--- src/rtl/fft_pkg.sv ---
// Shared FFT pipeline types, default sizes and the bit-reversal helper.
package fft_pkg;

    localparam int unsigned FftN    = 3;
    localparam int unsigned FftW    = 16;
    localparam int unsigned FftMaxN = 16;

    typedef struct packed {
        logic signed [FftW-1:0] re;
        logic signed [FftW-1:0] im;
    } cplx_t;

    typedef enum logic [0:0] {
        StIdle,
        StStream
    } rd_state_e;

    // Reverses the low n bits of value; upper bits of the result are zero.
    function automatic logic [FftMaxN-1:0] bitrev(input logic [FftMaxN-1:0] value, input int n);
        logic [FftMaxN-1:0] v;
        logic [FftMaxN-1:0] r;
        v = value;
        r = '0;
        for (int i = 0; i < int'(FftMaxN); i++) begin
            if (i < n) begin
                r = {r[FftMaxN-2:0], v[0]};
                v = v >> 1;
            end
        end
        return r;
    endfunction

endpackage

--- src/rtl/fft_reorder_bank.sv ---
// One frame store of 2^N complex entries: one write port, one registered read port.
module fft_reorder_bank #(
    parameter int unsigned N = fft_pkg::FftN,
    parameter type entry_t = fft_pkg::cplx_t
) (
    input  logic         clk,
    input  logic         rst_n,
    input  logic         we,
    input  logic [N-1:0] waddr,
    input  entry_t       wdata,
    input  logic         re,
    input  logic [N-1:0] raddr,
    output entry_t       rdata
);

    entry_t mem [2**N];
    entry_t rdata_q;

    always_ff @(posedge clk) begin
        if (we) begin
            mem[waddr] <= wdata;
        end
    end

    // Read register is reset so the top's outputs come up as zero.
    always_ff @(posedge clk or negedge rst_n) begin
        if (!rst_n) begin
            rdata_q <= '0;
        end else if (re) begin
            rdata_q <= mem[raddr];
        end
    end

    assign rdata = rdata_q;

endmodule

--- src/rtl/fft_bitrev_reorder.sv ---
// Ping-pong reorder buffer: bit-reversed FFT stream in, natural-order frames out.
// Optional FFT_REORDER_SCALE_EN: outputs arithmetically shifted right by N.
module fft_bitrev_reorder
    import fft_pkg::*;
#(
    parameter int unsigned N = FftN,
    parameter int unsigned W = FftW
) (
    input  logic                clk,
    input  logic                rst_n,
    input  logic                in_valid,
    input  logic signed [W-1:0] in_re,
    input  logic signed [W-1:0] in_im,
    output logic                out_valid,
    input  logic                out_ready,
    output logic signed [W-1:0] out_re,
    output logic signed [W-1:0] out_im,
    output logic [N-1:0]        out_idx,
    output logic                out_last,
    output logic                overflow
);

    typedef struct packed {
        logic signed [W-1:0] re;
        logic signed [W-1:0] im;
    } sample_t;

    localparam logic [N-1:0] CntMax = '1;

    logic [1:0]   full_q, full_d;
    logic         wr_bank_q, wr_bank_d;
    logic         rd_bank_q, rd_bank_d;
    logic [N-1:0] wr_cnt_q, wr_cnt_d;
    logic [N-1:0] rd_cnt_q, rd_cnt_d;
    rd_state_e    state_q, state_d;
    logic         overflow_q, overflow_d;

    logic               release_bank;
    logic               wr_blocked;
    logic               wr_en;
    logic               rd_load;
    logic               rd_load_bank;
    logic [N-1:0]       rd_addr;
    logic [FftMaxN-1:0] wr_rev;
    logic               unused_rev_hi;
    sample_t            wr_data;
    sample_t            rd_data [2];
    sample_t            out_data;

    assign release_bank = (state_q == StStream) && out_ready && (rd_cnt_q == CntMax);
    // A bank released by the reader this cycle is writable in the same cycle.
    assign wr_blocked   = full_q[wr_bank_q] && !(release_bank && (rd_bank_q == wr_bank_q));
    assign wr_en        = in_valid && !wr_blocked;
    assign wr_rev       = bitrev(FftMaxN'(wr_cnt_q), int'(N));
    assign unused_rev_hi = ^wr_rev[FftMaxN-1:N];
    assign wr_data      = '{re: in_re, im: in_im};

    always_comb begin
        full_d       = full_q;
        wr_bank_d    = wr_bank_q;
        rd_bank_d    = rd_bank_q;
        wr_cnt_d     = wr_cnt_q;
        rd_cnt_d     = rd_cnt_q;
        state_d      = state_q;
        overflow_d   = overflow_q;
        rd_load      = 1'b0;
        rd_load_bank = rd_bank_q;
        rd_addr      = rd_cnt_q;

        if (in_valid && wr_blocked) begin
            overflow_d = 1'b1;
        end

        unique case (state_q)
            StIdle: begin
                if (full_q[rd_bank_q]) begin
                    rd_load = 1'b1;
                    state_d = StStream;
                end
            end
            StStream: begin
                if (out_ready) begin
                    if (rd_cnt_q == CntMax) begin
                        full_d[rd_bank_q] = 1'b0;
                        rd_bank_d         = !rd_bank_q;
                        rd_cnt_d          = '0;
                        if (full_q[!rd_bank_q]) begin
                            rd_load      = 1'b1;
                            rd_load_bank = !rd_bank_q;
                            rd_addr      = '0;
                        end else begin
                            state_d = StIdle;
                        end
                    end else begin
                        rd_cnt_d = rd_cnt_q + 1'b1;
                        rd_load  = 1'b1;
                        rd_addr  = rd_cnt_q + 1'b1;
                    end
                end
            end
            default: state_d = StIdle;
        endcase

        if (wr_en) begin
            wr_cnt_d = wr_cnt_q + 1'b1;
            if (wr_cnt_q == CntMax) begin
                full_d[wr_bank_q] = 1'b1;
                wr_bank_d         = !wr_bank_q;
            end
        end
    end

    always_ff @(posedge clk or negedge rst_n) begin
        if (!rst_n) begin
            full_q     <= '0;
            wr_bank_q  <= 1'b0;
            rd_bank_q  <= 1'b0;
            wr_cnt_q   <= '0;
            rd_cnt_q   <= '0;
            state_q    <= StIdle;
            overflow_q <= 1'b0;
        end else begin
            full_q     <= full_d;
            wr_bank_q  <= wr_bank_d;
            rd_bank_q  <= rd_bank_d;
            wr_cnt_q   <= wr_cnt_d;
            rd_cnt_q   <= rd_cnt_d;
            state_q    <= state_d;
            overflow_q <= overflow_d;
        end
    end

    for (genvar b = 0; b < 2; b++) begin : g_bank
        fft_reorder_bank #(
            .N       (N),
            .entry_t (sample_t)
        ) u_bank (
            .clk   (clk),
            .rst_n (rst_n),
            .we    (wr_en && (wr_bank_q == 1'(b))),
            .waddr (wr_rev[N-1:0]),
            .wdata (wr_data),
            .re    (rd_load && (rd_load_bank == 1'(b))),
            .raddr (rd_addr),
            .rdata (rd_data[b])
        );
    end

    // The bank being drained always owns the presented read register.
    assign out_data = rd_data[rd_bank_q];

`ifdef FFT_REORDER_SCALE_EN
    assign out_re = $signed(out_data.re) >>> N;
    assign out_im = $signed(out_data.im) >>> N;
`else
    assign out_re = out_data.re;
    assign out_im = out_data.im;
`endif

    assign out_valid = (state_q == StStream);
    assign out_idx   = rd_cnt_q;
    assign out_last  = out_valid && (rd_cnt_q == CntMax);
    assign overflow  = overflow_q;

endmodule

--- config.mk ---
export PLATFORM = ihp-sg13g2
export DESIGN_NAME = fft_bitrev_reorder
export DESIGN_NICKNAME = d
export VERILOG_FILES = /design/src/rtl/fft_pkg.sv /design/src/rtl/fft_reorder_bank.sv /design/src/rtl/fft_bitrev_reorder.sv
export SDC_FILE = /design/constraint.sdc
export NUM_CORES = 1
export LEC_CHECK = 0
export BUFFER_PORTS_ARGS = -buffer_cell sg13g2_buf_2
export CAP_MARGIN = 5
export CORE_MARGIN = 22
export CORE_UTILIZATION = 55
export CTS_CLUSTER_DIAMETER = 200
export CTS_CLUSTER_SIZE = 6
export DETAILED_ROUTE_END_ITERATION = 10
export PLACE_DENSITY = 0.75
export SYNTH_ARGS = -nofsm -noshare
export SYNTH_HDL_FRONTEND = slang
export SYNTH_SLANG_ARGS = --single-unit
--- constraint.sdc ---
create_clock -name clk -period 3.9 [get_ports clk]
set_input_delay 0.585 -clock clk [delete_from_list [all_inputs] [get_ports clk]]
set_output_delay 0.585 -clock clk [all_outputs]
set_load 0.02 [all_outputs]
# Word level (Yosys, flattened, before mapping)
# Memory sizes are Yosys's and may differ from the RTL's. A register that Yosys moved wholly into a read port is not among the register bits.
# Cells that the tools add are included.
# op_classes
reduce_logical	22
add_sub_neg	2
n_bitwise	7
eq_ne	3
magnitude_cmp	6
mux	38
# ops
cell	n
$mux W32	3
$mux W1	21
$mux W3	5
$logic_and A1 B1 Y1	13
$mux W2	5
$add A3 B1 Y3 const B	2
$eq A3 B3 Y1 const B	2
$logic_not A1 Y1	6
$lt A1 B2 Y1 const B	3
$pmux W1 S2	2
$reduce_and A2 Y1	2
$not A1 Y1	3
$reduce_and A3 Y1	1
$and A2 B2 Y2	1
$demux W1 S1	2
$ge A1 B1 Y1 const B	2
$ge A2 B2 Y1 const B	1
$not A1 Y2	1
$not A2 Y2	1
$or A2 B2 Y2	1
$eq A1 B1 Y1	1
# word_totals
ramBits	512
wordCells	87
inputBits	36
register_bits	12
n_memories	2
output_inout_bits	38
# memory_table
name	words	width	read_ports	rd_clocked_by_memory_dff	write_ports	line	text
g_bank[0].u_bank.mem	8	32	1	1	1	fft_reorder_bank.sv:16	entry_t mem [2**N];
g_bank[1].u_bank.mem	8	32	1	1	1	fft_reorder_bank.sv:16	

# Longest topological paths before layout
# Gate-level depths: netlist (run 1).
# logic_depth
depth_word	12
depth_mapped	13

# By module
# From an unflattened synthesis (run 1), not the netlist that was laid out.
# hier_totals
hier_cells	1782
hier_area_um2	51176.9
# modules_own_cells
mod	cells_per_inst	area_each_um2	n_inst
fft_reorder_bank	837	24697.6	2
fft_bitrev_reorder	108	1781.7	1

# Worst setup path after synthesis (run 1)
# Ideal clock, no wire load.
# synth_timing
path_type	input port to flip-flop
startpoint	input port out_ready
endpoint	register g_bank[1].u_bank.rdata[10] (netlist name)
path_stages	11
required_time_ns	3.779
setup_slack_ns	2.136
path_buffers	4
t_arrival_ns	1.643
cell_sequence	buf_8 and4_1 xnor2_1 buf_2 inv_2 buf_4 buf_4 mux2_1 o21ai_1 nor3_1 or3_1
# synth_between
elab_chain_len	3
# synth_rtl
item	line	text
start: declaration	fft_bitrev_reorder.sv:15	input logic out_ready,
$mux W1	fft_bitrev_reorder.sv:82	if (out_ready) begin
$pmux W1 S2 / $mux W1 (equally long branches)	fft_bitrev_reorder.sv:74	unique case (state_q)
$logic_and A1 B1 Y1	fft_bitrev_reorder.sv:143	.re (rd_load && (rd_load_bank == 1'(b))),
# Parallel ways exist; a longest one is shown, timed or not.
# A chain may end at the register's enable or synchronous reset.

# Final worst setup path (run 1)
# layout_timing
startpoint	register rd_cnt_q[2], in the netlist out_idx[2]
endpoint	register g_bank[1].u_bank.rdata[24] (netlist name)
# layout_between
elab_chain_len	5
# layout_rtl
item	line	text
start: declaration	fft_bitrev_reorder.sv:34	logic [N-1:0] rd_cnt_q, rd_cnt_d;
start signal: assignment	fft_bitrev_reorder.sv:127	rd_cnt_q <= rd_cnt_d;
branches (longest 5 deep; another with $add A3 B1 Y3)	-	
# Parallel ways; which one is timed is not known.

==> results.py, run 1 <==
metrics = {
    "status": {
        "status": "finished with violations",
        "violations": "max-fanout violations",
    },
    "synth": {
        "ys_seq_area_share_pct": 55.3,
        "synth_top_area_share_pct": 55.3,
        "synth_area_leader_cell": "dfrbpq_1",
        "netlist_instances": 2300,
        "yosys_warnings": 1,
        "synthTopCellsByArea": "dfrbpq_1, mux2_1, buf_8",
        "synth_cell_types": 33,
        "ys_seq_elements": 588,
        "syn_avg_cell_area_sq_um": 22.7,
        "syn_area_sq_mm": 0.0521,
    },
    "power_and_ir_drop": {
        "p_per_area_mw_per_mm2": 446,
        "power.leakage_nw": 2580,
        "ir_drop_uv": 8320,
    },
    "routing": {
        "drc": 0,
        "drtIter0Drc": 983,
        "wl_microns": 104000,
        "via_count": 19400,
        "vias_per_cell": 6.33,
        "drtAntennaViolNets": 0,
        "wl_per_cell_microns": 34.1,
        "drt_pass1_iterations": 5,
    },
    "timing": {
        "final-setup-viol-count": 0,
        "hold_viol_final": 0,
        "finalCriticalPeriod_ns": 2.73,
        "timing.hold.ws_ns": 0.283,
        "fin_crit_sh_pct": 69.9,
        "slew_viol_final": 0,
        "finalSetupTns_ns": 0,
        "tightest_slew_ns": 0.650,
        "drv_fanout": 1,
        "slew_headroom_pct": 74.1,
        "rsz0062_at_grt": "false",
        "clock_skew_ns": 0.0366,
        "fmax_mhz": 367,
    },
    "floorplan": {
        "placementRows": 81,
        "initial_core_util_pct": 55.3,
        "die_h_microns": 352,
        "ios": 74,
        "die_w_microns": 352,
        "die-area_sq_mm": 0.124,
        "design.core.area_sq_mm": 0.0942,
        "taps": 0,
    },
    "placed_design": {
        "place.gp.congestion": 0.494,
        "placed_cell_area_sq_mm": 0.0549,
        "hpwl_microns": 76100,
        "io_buffers": 73,
    },
    "global_route": {
        "grt_remaining_overflow": 0,
        "grt_max_degree": 17,
        "grt_pass1_wl_microns": 157000,
        "antenna_found_initial": 0,
        "grt_pass1_vias": 20500,
        "grtUsageTotal_pct": 11.0,
    },
    "clock_tree": {
        "ctsHoldBuffers": 0,
        "cts_max_level": 4,
        "root_buffer": "buf_16",
        "clk_latency_ns": 0.37,
        "postCtsSetupRepairBufs": 0,
        "cts_buffer_depth": 3,
        "cts_num_sinks": 588,
        "cts_buffers": 115,
        "ctsResizeCount": 0,
        "cts.clk_slew.worst_paths_ns": 0.02,
        "cts_tree": "done",
    },
    "critical_path": {
        "start_kind": "flip-flop",
        "critPathKind": "flip-flop to flip-flop",
        "crit_required_ns": 4.13,
        "r2r_cells": 11,
        "path_max_fanout": 8,
        "cp_data_arrival_time_ns": 2.95,
        "endpoint_kind": "flip-flop",
    },
    "final_layout": {
        "final-seq-area_sq_mm": 0.0288,
        "multi_input_area_sq_mm": 0.0193,
        "antenna_cells": 0,
        "drive_above_1_share_pct": 6.83,
        "synthToLayoutAreaGrowth_pct": 16.6,
        "nets": 3086,
        "fill_cells": 4218,
        "final_area_sq_mm": 0.0608,
        "final_util_pct": 64.5,
    },
    "worst_hold_path": {
        "hold_path.class": "flip-flop to flip-flop",
        "whs_path_depth": 2,
    },
    "run": {
        "max-cap-violations": 0,
    },
}
[routing by layer]
metal | routed length, microns | global-route usage [%] | vias up | part of all wire [%]
Metal5 | 168 | 0.0498 | - | 0.16
Metal1 | - | - | 9668 | -
Metal2 | 53500 | 26.6 | 9149 | 51
Metal3 | 47000 | 18.1 | 545 | 45
Metal4 | 3780 | 0.241 | 7 | 3.6
[report_power, final]
part / switching, W / total, W / internal, W
logic: 0.00388 / 0.00729 / 0.00341
registers: 0.000966 / 0.0129 / 0.0120
clock network: 0.00206 / 0.00684 / 0.00478
total: 0.00691 / 0.0271 / 0.0202
[cell families after synthesis]
logic type             count (synthesis)  share of synthesized area (%)
buffers and inverters                281                           7.60
multiplexers                         612                           21.4
AO/OA/AOI/OAI                        226                           4.84
other                                  1                         0.0139
XOR/XNOR                               7                          0.195
flip-flops                           588                           55.3
AND/OR/NAND/NOR                      585                           10.6
[worst max-delay path, stage by stage, from the launching register on]
cell and delay (ns):
dfrbpq_1 0.30, nand3_1 0.25, buf_1 0.19, or3_1 0.38
nand2_1 0.25, buf_1 0.22, buf_1 0.20, buf_1 0.25
buf_1 0.19, a21oi_1 0.10, a221oi_1 0.17, or3_1 0.11
[sequential cells by signal (all words and copies together) (netlist names)]
signal	flops
full_q	2
wr_bank_q	1
g_bank.u_bank.rdata	64
wr_cnt_q	3
out_idx	3
overflow	1
rd_bank_q	1
out_valid	1
g_bank.u_bank.mem	512
[cells in the final DEF (no fill, tap or decap), drive strengths merged, types with 30 or more instances in the layout]
cell type / n
a221oi: 85
nand3: 85
dfrbpq: 588
o21ai: 101
nand2b: 37
nand3b: 58
a21oi: 36
nand2: 142
mux2: 609
buf: 525
tiehi: 512
nor3: 44
or3: 59
nand4: 30
and2: 88
[synth_stat cells (all sizes together)]
cell type    n
nor4         7
xnor2        6
a221oi      85
or2          3
nor2b        9
dfrbpq     588
and2        88
and4         5
mux2       609
or3         59
nand3       85
nor3        44
nand4       30
nand2      142
buf        274
nand3b      58
mux4         3
xor2         1
a22oi        2
o21ai      101
nor2        17
nand2b      37
inv          7
a21oi       36
a21o         2
or4          1
tiehi        1
[final cells by class]
cell class | count | share of cell area [%]
tie cells | 512 | 6.11
inverters | 7 | 0.0657
clock buffers | 129 | 9.63
multi-input cells | 1430 | 31.8
flip-flops and latches | 588 | 47.4
repair buffers | 396 | 4.97
[stage by stage]
stage               power [W]  instances  worst slack [ns]
finish                 0.0271       3062              1.17
global route           0.0282       3062              1.05
CTS                    0.0271       3062              1.23
detailed placement     0.0202       2933              1.09
global placement       0.0199       2933              1.19
floorplan              0.0184       2811              2.14
[worst paths after layout]
| check | start | endpoint | slack [ns] |
|---|---|---|---|
| max | out_idx[2] | g_bank[1].u_bank.rdata[24] | 1.17 |
| min | g_bank[0].u_bank.rdata[15] | g_bank[0].u_bank.rdata[15] | 0.28 |
| max reg2reg | out_idx[2] | g_bank[1].u_bank.rdata[24] | 1.17 |
| min reg2reg | g_bank[0].u_bank.rdata[15] | g_bank[0].u_bank.rdata[15] | 0.28 |
| max in group asynchronous | rst_n | g_bank[0].u_bank.rdata[22] | 2.49 |
| min in group asynchronous | rst_n | g_bank[1].u_bank.rdata[8] | 0.42 |
Note: power is estimated with default switching activity, not from simulation.
==> run 2: changes to the inputs <==
--- a/config.mk
+++ b/config.mk
@@ -12,7 +12,7 @@
 export CTS_CLUSTER_DIAMETER = 200
 export CTS_CLUSTER_SIZE = 6
 export DETAILED_ROUTE_END_ITERATION = 10
-export PLACE_DENSITY = 0.75
+export PLACE_DENSITY = 0.78
 export SYNTH_ARGS = -nofsm -noshare
 export SYNTH_HDL_FRONTEND = slang
 export SYNTH_SLANG_ARGS = --single-unit
==> constraint.sdc (replaced) <==
create_clock -name clk -period 2.2 [get_ports clk]
set_input_delay 0.33 -clock clk [delete_from_list [all_inputs] [get_ports clk]]
set_output_delay 0.33 -clock clk [all_outputs]
set_load 0.02 [all_outputs]
==> results.py, run 2 (synthesized netlist as in run 1, its figures left out) <==
metrics = {
    "timing": {
        "final-setup-viol-count": 0,
        "finalCriticalPeriod_ns": 2.12,
        "clock_skew_ns": 0.0161,
        "fin_crit_sh_pct": 96.2,
        "drv_fanout": 1,
        "hold_viol_final": 0,
        "slew_headroom_pct": 82.3,
        "setup_slack_ns": 0.0829,
        "fmax_mhz": 472,
        "slew_viol_final": 0,
        "tightest_slew_ns": 0.444,
        "finalSetupTns_ns": 0,
    },
    "final_layout": {
        "final_common_cell": "mux2_1",
        "largest_reg_flops": 512,
        "final-seq-area_sq_mm": 0.0288,
        "synthToLayoutAreaGrowth_pct": 18.0,
        "fill_cells": 4153,
        "nets": 3132,
        "antenna_cells": 0,
        "drive_above_1_share_pct": 9.65,
        "multi_input_area_sq_mm": 0.0193,
        "final_cell_mix": "mux2_1, dfrbpq_1, tiehi",
        "final_area_sq_mm": 0.0615,
        "regMostFlops": "g_bank.u_bank.mem",
    },
    "clock_tree": {
        "cts_buffers": 115,
        "clk_latency_ns": 0.35,
        "cts.clk_slew.worst_paths_ns": 0.02,
        "cts_buffer_depth": 3,
        "cts_tree": "done",
        "root_buffer": "buf_16",
        "cts_max_level": 4,
        "ctsHoldBuffers": 0,
        "cts_num_sinks": 588,
    },
    "global_route": {
        "grt_max_degree": 17,
        "grt_util_metal4_pct": 0.296,
        "busiest_layer": "Metal2",
        "use_metal3_pct": 18.1,
        "grt_pass1_vias": 20800,
        "grtUsageTotal_pct": 11.2,
        "grt_remaining_overflow": 0,
        "antenna_found_initial": 0,
        "use_metal2_pct": 27.2,
        "grt_pass1_wl_microns": 159000,
    },
    "placed_design": {
        "pre_cts_ws_ns": 0.00120,
        "hpwl_microns": 77700,
        "io_buffers": 73,
        "placed_cell_area_sq_mm": 0.0556,
        "place.gp.congestion": 0.494,
    },
    "power_and_ir_drop": {
        "p_per_area_mw_per_mm2": 789,
        "pwr-share-clk_pct": 25.0,
        "power.leakage_nw": 2550,
        "p_int_w": 0.0361,
        "fin_total_pwr_w": 0.0485,
        "ir_drop_uv": 19400,
        "sequentialPowerShare_pct": 47.5,
        "switching_share_pct": 25.6,
        "p_switching_w": 0.0124,
        "comb_power_share_pct": 27.5,
    },
    "floorplan": {
        "initial_core_util_pct": 55.3,
        "die-area_sq_mm": 0.124,
        "taps": 0,
        "design.core.area_sq_mm": 0.0942,
        "ios": 74,
        "die_w_microns": 352,
        "placementRows": 81,
        "die_h_microns": 352,
    },
    "routing": {
        "wl_microns": 106000,
        "via_count": 19900,
        "wl_per_cell_microns": 34.2,
        "drt_pass1_iterations": 5,
        "drtAntennaViolNets": 0,
        "drtIter0Drc": 1211,
        "drc": 0,
        "vias_per_cell": 6.39,
    },
    "status": {
        "violations": "max-fanout violations",
        "status": "finished with violations",
    },
    "critical_path": {
        "endpoint_kind": "flip-flop",
        "path_max_fanout": 7,
        "start_kind": "flip-flop",
        "critPathKind": "flip-flop to flip-flop",
        "cp_data_arrival_time_ns": 2.34,
        "crit_required_ns": 2.42,
    },
    "run": {
        "max-cap-violations": 0,
    },
    "worst_hold_path": {
        "hold_path.class": "input port to flip-flop",
    },
}
-- run 2: cell count changes in the layout (fill, tap and decap cells not counted), sizes merged --
cell	delta
buf	+46
-- run 2: final timing paths --
check | startpoint | to | slack [ns] | depth (start not counted)
setup / recovery | out_idx[2] | g_bank[1].u_bank.mem[7][24] | 0.08 | 9
min in group asynchronous | rst_n | g_bank[1].u_bank.rdata[9] | 0.28 | 1
max in group asynchronous | rst_n | g_bank[0].u_bank.rdata[1] | 1.29 | 3
hold / removal | in_im[14] | g_bank[1].u_bank.mem[4][14] | 0.18 | 2
hold reg to reg | overflow | overflow | 0.30 | 1
setup reg to reg | out_idx[2] | g_bank[1].u_bank.mem[7][24] | 0.08 | 9
-- run 2: power by group through the flow --
stage | combinational [W] | sequential (W) | clock [W]
5_1_grt | 0.0145 | 0.0233 | 0.0125
4_1_cts | 0.0132 | 0.0230 | 0.0121
3_3_place_gp | 0.0127 | 0.0229 | 0
6_report | 0.0133 | 0.0230 | 0.0121
3_5_place_dp | 0.0130 | 0.0231 | 0
2_1_floorplan | 0.0103 | 0.0223 | 0
-- run 2: final cells by class --
| class | instances | area share, % |
|---|---|---|
| clock buffers | 129 | 9.52 |
| tie cells | 512 | 6.04 |
| multi-input cells | 1430 | 31.4 |
| repair buffers | 442 | 6.08 |
| flip-flops and latches | 588 | 46.8 |
| inverters | 7 | 0.0649 |
-- run 2: repair_timing --
action	CTS	global route
hold endpoints to repair	0	0
setup buffers	0	8
gates resized for setup	0	0
setup endpoints to repair	0	93
-- run 2: routing by layer --
layer,vias up,wire (microns)
Metal1,9755,-
Metal2,9429,54100
Metal3,656,47800
Metal4,12,4280
Metal5,-,72
-- run 2: critical path: stages (launching register included) --
cell and delay [ns]:
dfrbpq_1 0.30, nand3_1 0.11, buf_2 0.12, buf_1 0.14
o21ai_1 0.23, and4_1 0.27, nand3_1 0.17, buf_1 0.20
buf_1 0.26, mux2_1 0.19
-- run 2: stage by stage --
| step | util [%] | std cells | hold slack, ns |
|---|---|---|---|
| finish | 65.3 | 3108 | 0.176 |
| global route | 65.3 | 3108 | 0.0736 |
| CTS | 65.2 | 3100 | 0.119 |
| detailed placement | 59.0 | 2971 | 0.295 |
| global placement | 59.0 | 2971 | 0.277 |
| floorplan | - | 2811 | 0.262 |
==> run 3: changes to the inputs <==
--- a/config.mk
+++ b/config.mk
@@ -12,7 +12,8 @@
 export CTS_CLUSTER_DIAMETER = 200
 export CTS_CLUSTER_SIZE = 6
 export DETAILED_ROUTE_END_ITERATION = 10
-export PLACE_DENSITY = 0.78
+export GPL_TIMING_DRIVEN = 0
+export PLACE_DENSITY = 0.88
 export SYNTH_ARGS = -nofsm -noshare
 export SYNTH_HDL_FRONTEND = slang
 export SYNTH_SLANG_ARGS = --single-unit
==> results.py, run 3 (synthesized netlist as in run 1, its figures left out) <==
metrics = {
    "status": {
        "status": "finished with violations",
        "violations": "max-fanout violations, negative setup slack",
    },
    "timing": {
        "fin_crit_sh_pct": 101,
        "drv_fanout": 1,
        "finalCriticalPeriod_ns": 2.22,
        "fmax_mhz": 450,
        "final-setup-viol-count": 13,
        "slew_headroom_pct": 83.5,
        "finalSetupTns_ns": -0.144,
        "slew_viol_final": 0,
        "hold_viol_final": 0,
        "tightest_slew_ns": 0.414,
        "setup_slack_ns": -0.0204,
        "clock_skew_ns": 0.0367,
    },
    "routing": {
        "wl_microns": 137000,
        "wl_per_cell_microns": 42.9,
        "dr_wl_metal4_microns": 11500,
        "drt-metal2-wl_microns": 63900,
        "metal3RoutedLength_microns": 61100,
        "drt_pass1_iterations": 5,
        "via_count": 22100,
        "drtIter0Drc": 2037,
        "drc": 0,
        "vias_per_cell": 6.92,
        "drtAntennaViolNets": 0,
    },
    "clock_tree": {
        "cts_max_level": 4,
        "cts_tree": "done",
        "root_buffer": "buf_16",
        "cts_buffer_depth": 3,
        "cts_buffers": 115,
        "ctsHoldBuffers": 0,
        "clk_latency_ns": 0.36,
        "cts_num_sinks": 588,
        "cts.clk_slew.worst_paths_ns": 0.02,
    },
    "final_layout": {
        "antenna_cells": 0,
        "drive_above_1_share_pct": 13.8,
        "final_common_cell": "mux2_1",
        "regMostFlops": "g_bank.u_bank.mem",
        "fill_cells": 3742,
        "synthToLayoutAreaGrowth_pct": 22.9,
        "final_cell_mix": "mux2_1, dfrbpq_1, tiehi",
        "largest_reg_flops": 512,
        "nets": 3216,
    },
    "floorplan": {
        "die_w_microns": 352,
        "die-area_sq_mm": 0.124,
        "placementRows": 81,
        "design.core.area_sq_mm": 0.0942,
        "initial_core_util_pct": 55.3,
        "ios": 74,
        "die_h_microns": 352,
        "taps": 0,
    },
    "critical_path": {
        "critPathKind": "flip-flop to flip-flop",
        "endpoint_kind": "flip-flop",
        "start_kind": "flip-flop",
        "r2r_cells": 14,
        "r2r_start": "out_idx[2]",
        "path_max_fanout": 8,
        "crit_required_ns": 2.44,
        "r2r-end": "g_bank[1].u_bank.mem[6][27]",
        "cp_data_arrival_time_ns": 2.46,
        "r2r_slack_ns": -0.02,
    },
    "placed_design": {
        "place.gp.congestion": 0.484,
        "hpwl_microns": 102000,
        "io_buffers": 39,
    },
    "power_and_ir_drop": {
        "sequentialPowerShare_pct": 44.1,
        "p_switching_w": 0.0150,
        "comb_power_share_pct": 32.7,
        "power.leakage_nw": 2500,
        "fin_total_pwr_w": 0.0525,
        "p_int_w": 0.0375,
        "ir_drop_uv": 9340,
        "pwr-share-clk_pct": 23.3,
        "p_per_area_mw_per_mm2": 820,
        "switching_share_pct": 28.6,
    },
    "global_route": {
        "grtUsageTotal_pct": 14.0,
        "grt_remaining_overflow": 0,
        "antenna_found_initial": 0,
        "grt_pass1_vias": 21900,
        "grt_pass1_wl_microns": 192000,
        "grt_max_degree": 17,
    },
    "worst_hold_path": {
        "whs_path_depth": 2,
        "hold_end": "g_bank[1].u_bank.mem[6][14]",
        "hold_start": "in_im[14]",
        "hold_path.class": "input port to flip-flop",
    },
    "run": {
        "max-cap-violations": 0,
    },
}
## run 3: area by class of cell
class / count / area [sq um] / share of cell area [%]
Inverter: 7 / 39.9 / 0.0623
Sequential cell: 588 / 28800 / 45.0
Multi-Input combinational cell: 1430 / 19400 / 30.2
Buffer: 274 / 3970 / 6.20
Clock buffer: 129 / 5850 / 9.13
Tie cell: 512 / 3720 / 5.80
Timing Repair Buffer: 252 / 2300 / 3.58
## run 3: worst max-delay path by stage
stage / slack (ns) / cells past startpoint / start / endpoint
after global routing: -0.09 / 13 / rd_bank_q / g_bank[1].u_bank.mem[5][15]
after CTS: 0.003 / 14 / out_idx[2] / g_bank[1].u_bank.mem[6][27]
after global placement: 0.29 / 1 / rst_n / g_bank[1].u_bank.rdata[16]
final: -0.02 / 14 / out_idx[2] / g_bank[1].u_bank.mem[6][27]
after floorplan: 0.63 / 12 / out_idx[2] / g_bank[0].u_bank.mem[7][15]
after detailed placement: -0.79 / 16 / out_valid / g_bank[0].u_bank.rdata[28]
## run 3: timing repair
| action | 4_1_cts | 5_1_grt |
|---|---|---|
| cloned | 0 | 0 |
| pin swaps | 0 | 2 |
| setup endpoints to repair | 150 | 384 |
| setup buffers | 0 | 1 |
| gates resized for setup | 52 | 95 |
## run 3: routing by layer
metal   vias to the layer above  track usage [%]  part of all wire [%]
Metal1                     9938                -                     -
Metal2                    10700             32.6                    47
Metal3                     1362             22.9                    45
Metal4                       56             1.76                   8.4
Metal5                        -           0.0277                  0.32
## run 3: power by group through the flow
stage               combinational [W]  sequential (W)  clock (W)
floorplan                      0.0103          0.0223          0
global placement               0.0141          0.0228          0
detailed placement             0.0156          0.0231          0
CTS                            0.0162          0.0230     0.0121
global route                   0.0180          0.0234     0.0125
finish                         0.0172          0.0231     0.0122
## run 3: critical path, stage by stage (launching register included)
cell and delay, ns:
dfrbpq_2 0.22, buf_8 0.10, nand3_1 0.11, buf_4 0.13, buf_16 0.08, buf_2 0.11
o21ai_1 0.11, buf_2 0.14, and4_1 0.19, buf_8 0.09, nand3_1 0.12, buf_4 0.17
buf_16 0.10, buf_1 0.24, mux2_1 0.20
## run 3: stage by stage
stage | cell area (sq um) | hold WS, ns | std cells | setup WS (ns) | util, %
after floorplan | 55800 | 0.262 | 2811 | 0.626 | -
after global placement | 56200 | 0.278 | 2850 | 0.294 | 59.6
after detailed placement | 57700 | 0.294 | 3062 | -0.791 | 61.3
after CTS | 63700 | 0.191 | 3191 | 0.00252 | 67.6
after global routing | 64100 | 0.116 | 3192 | -0.0922 | 68.0
final | 64100 | 0.266 | 3192 | -0.0204 | 68.0
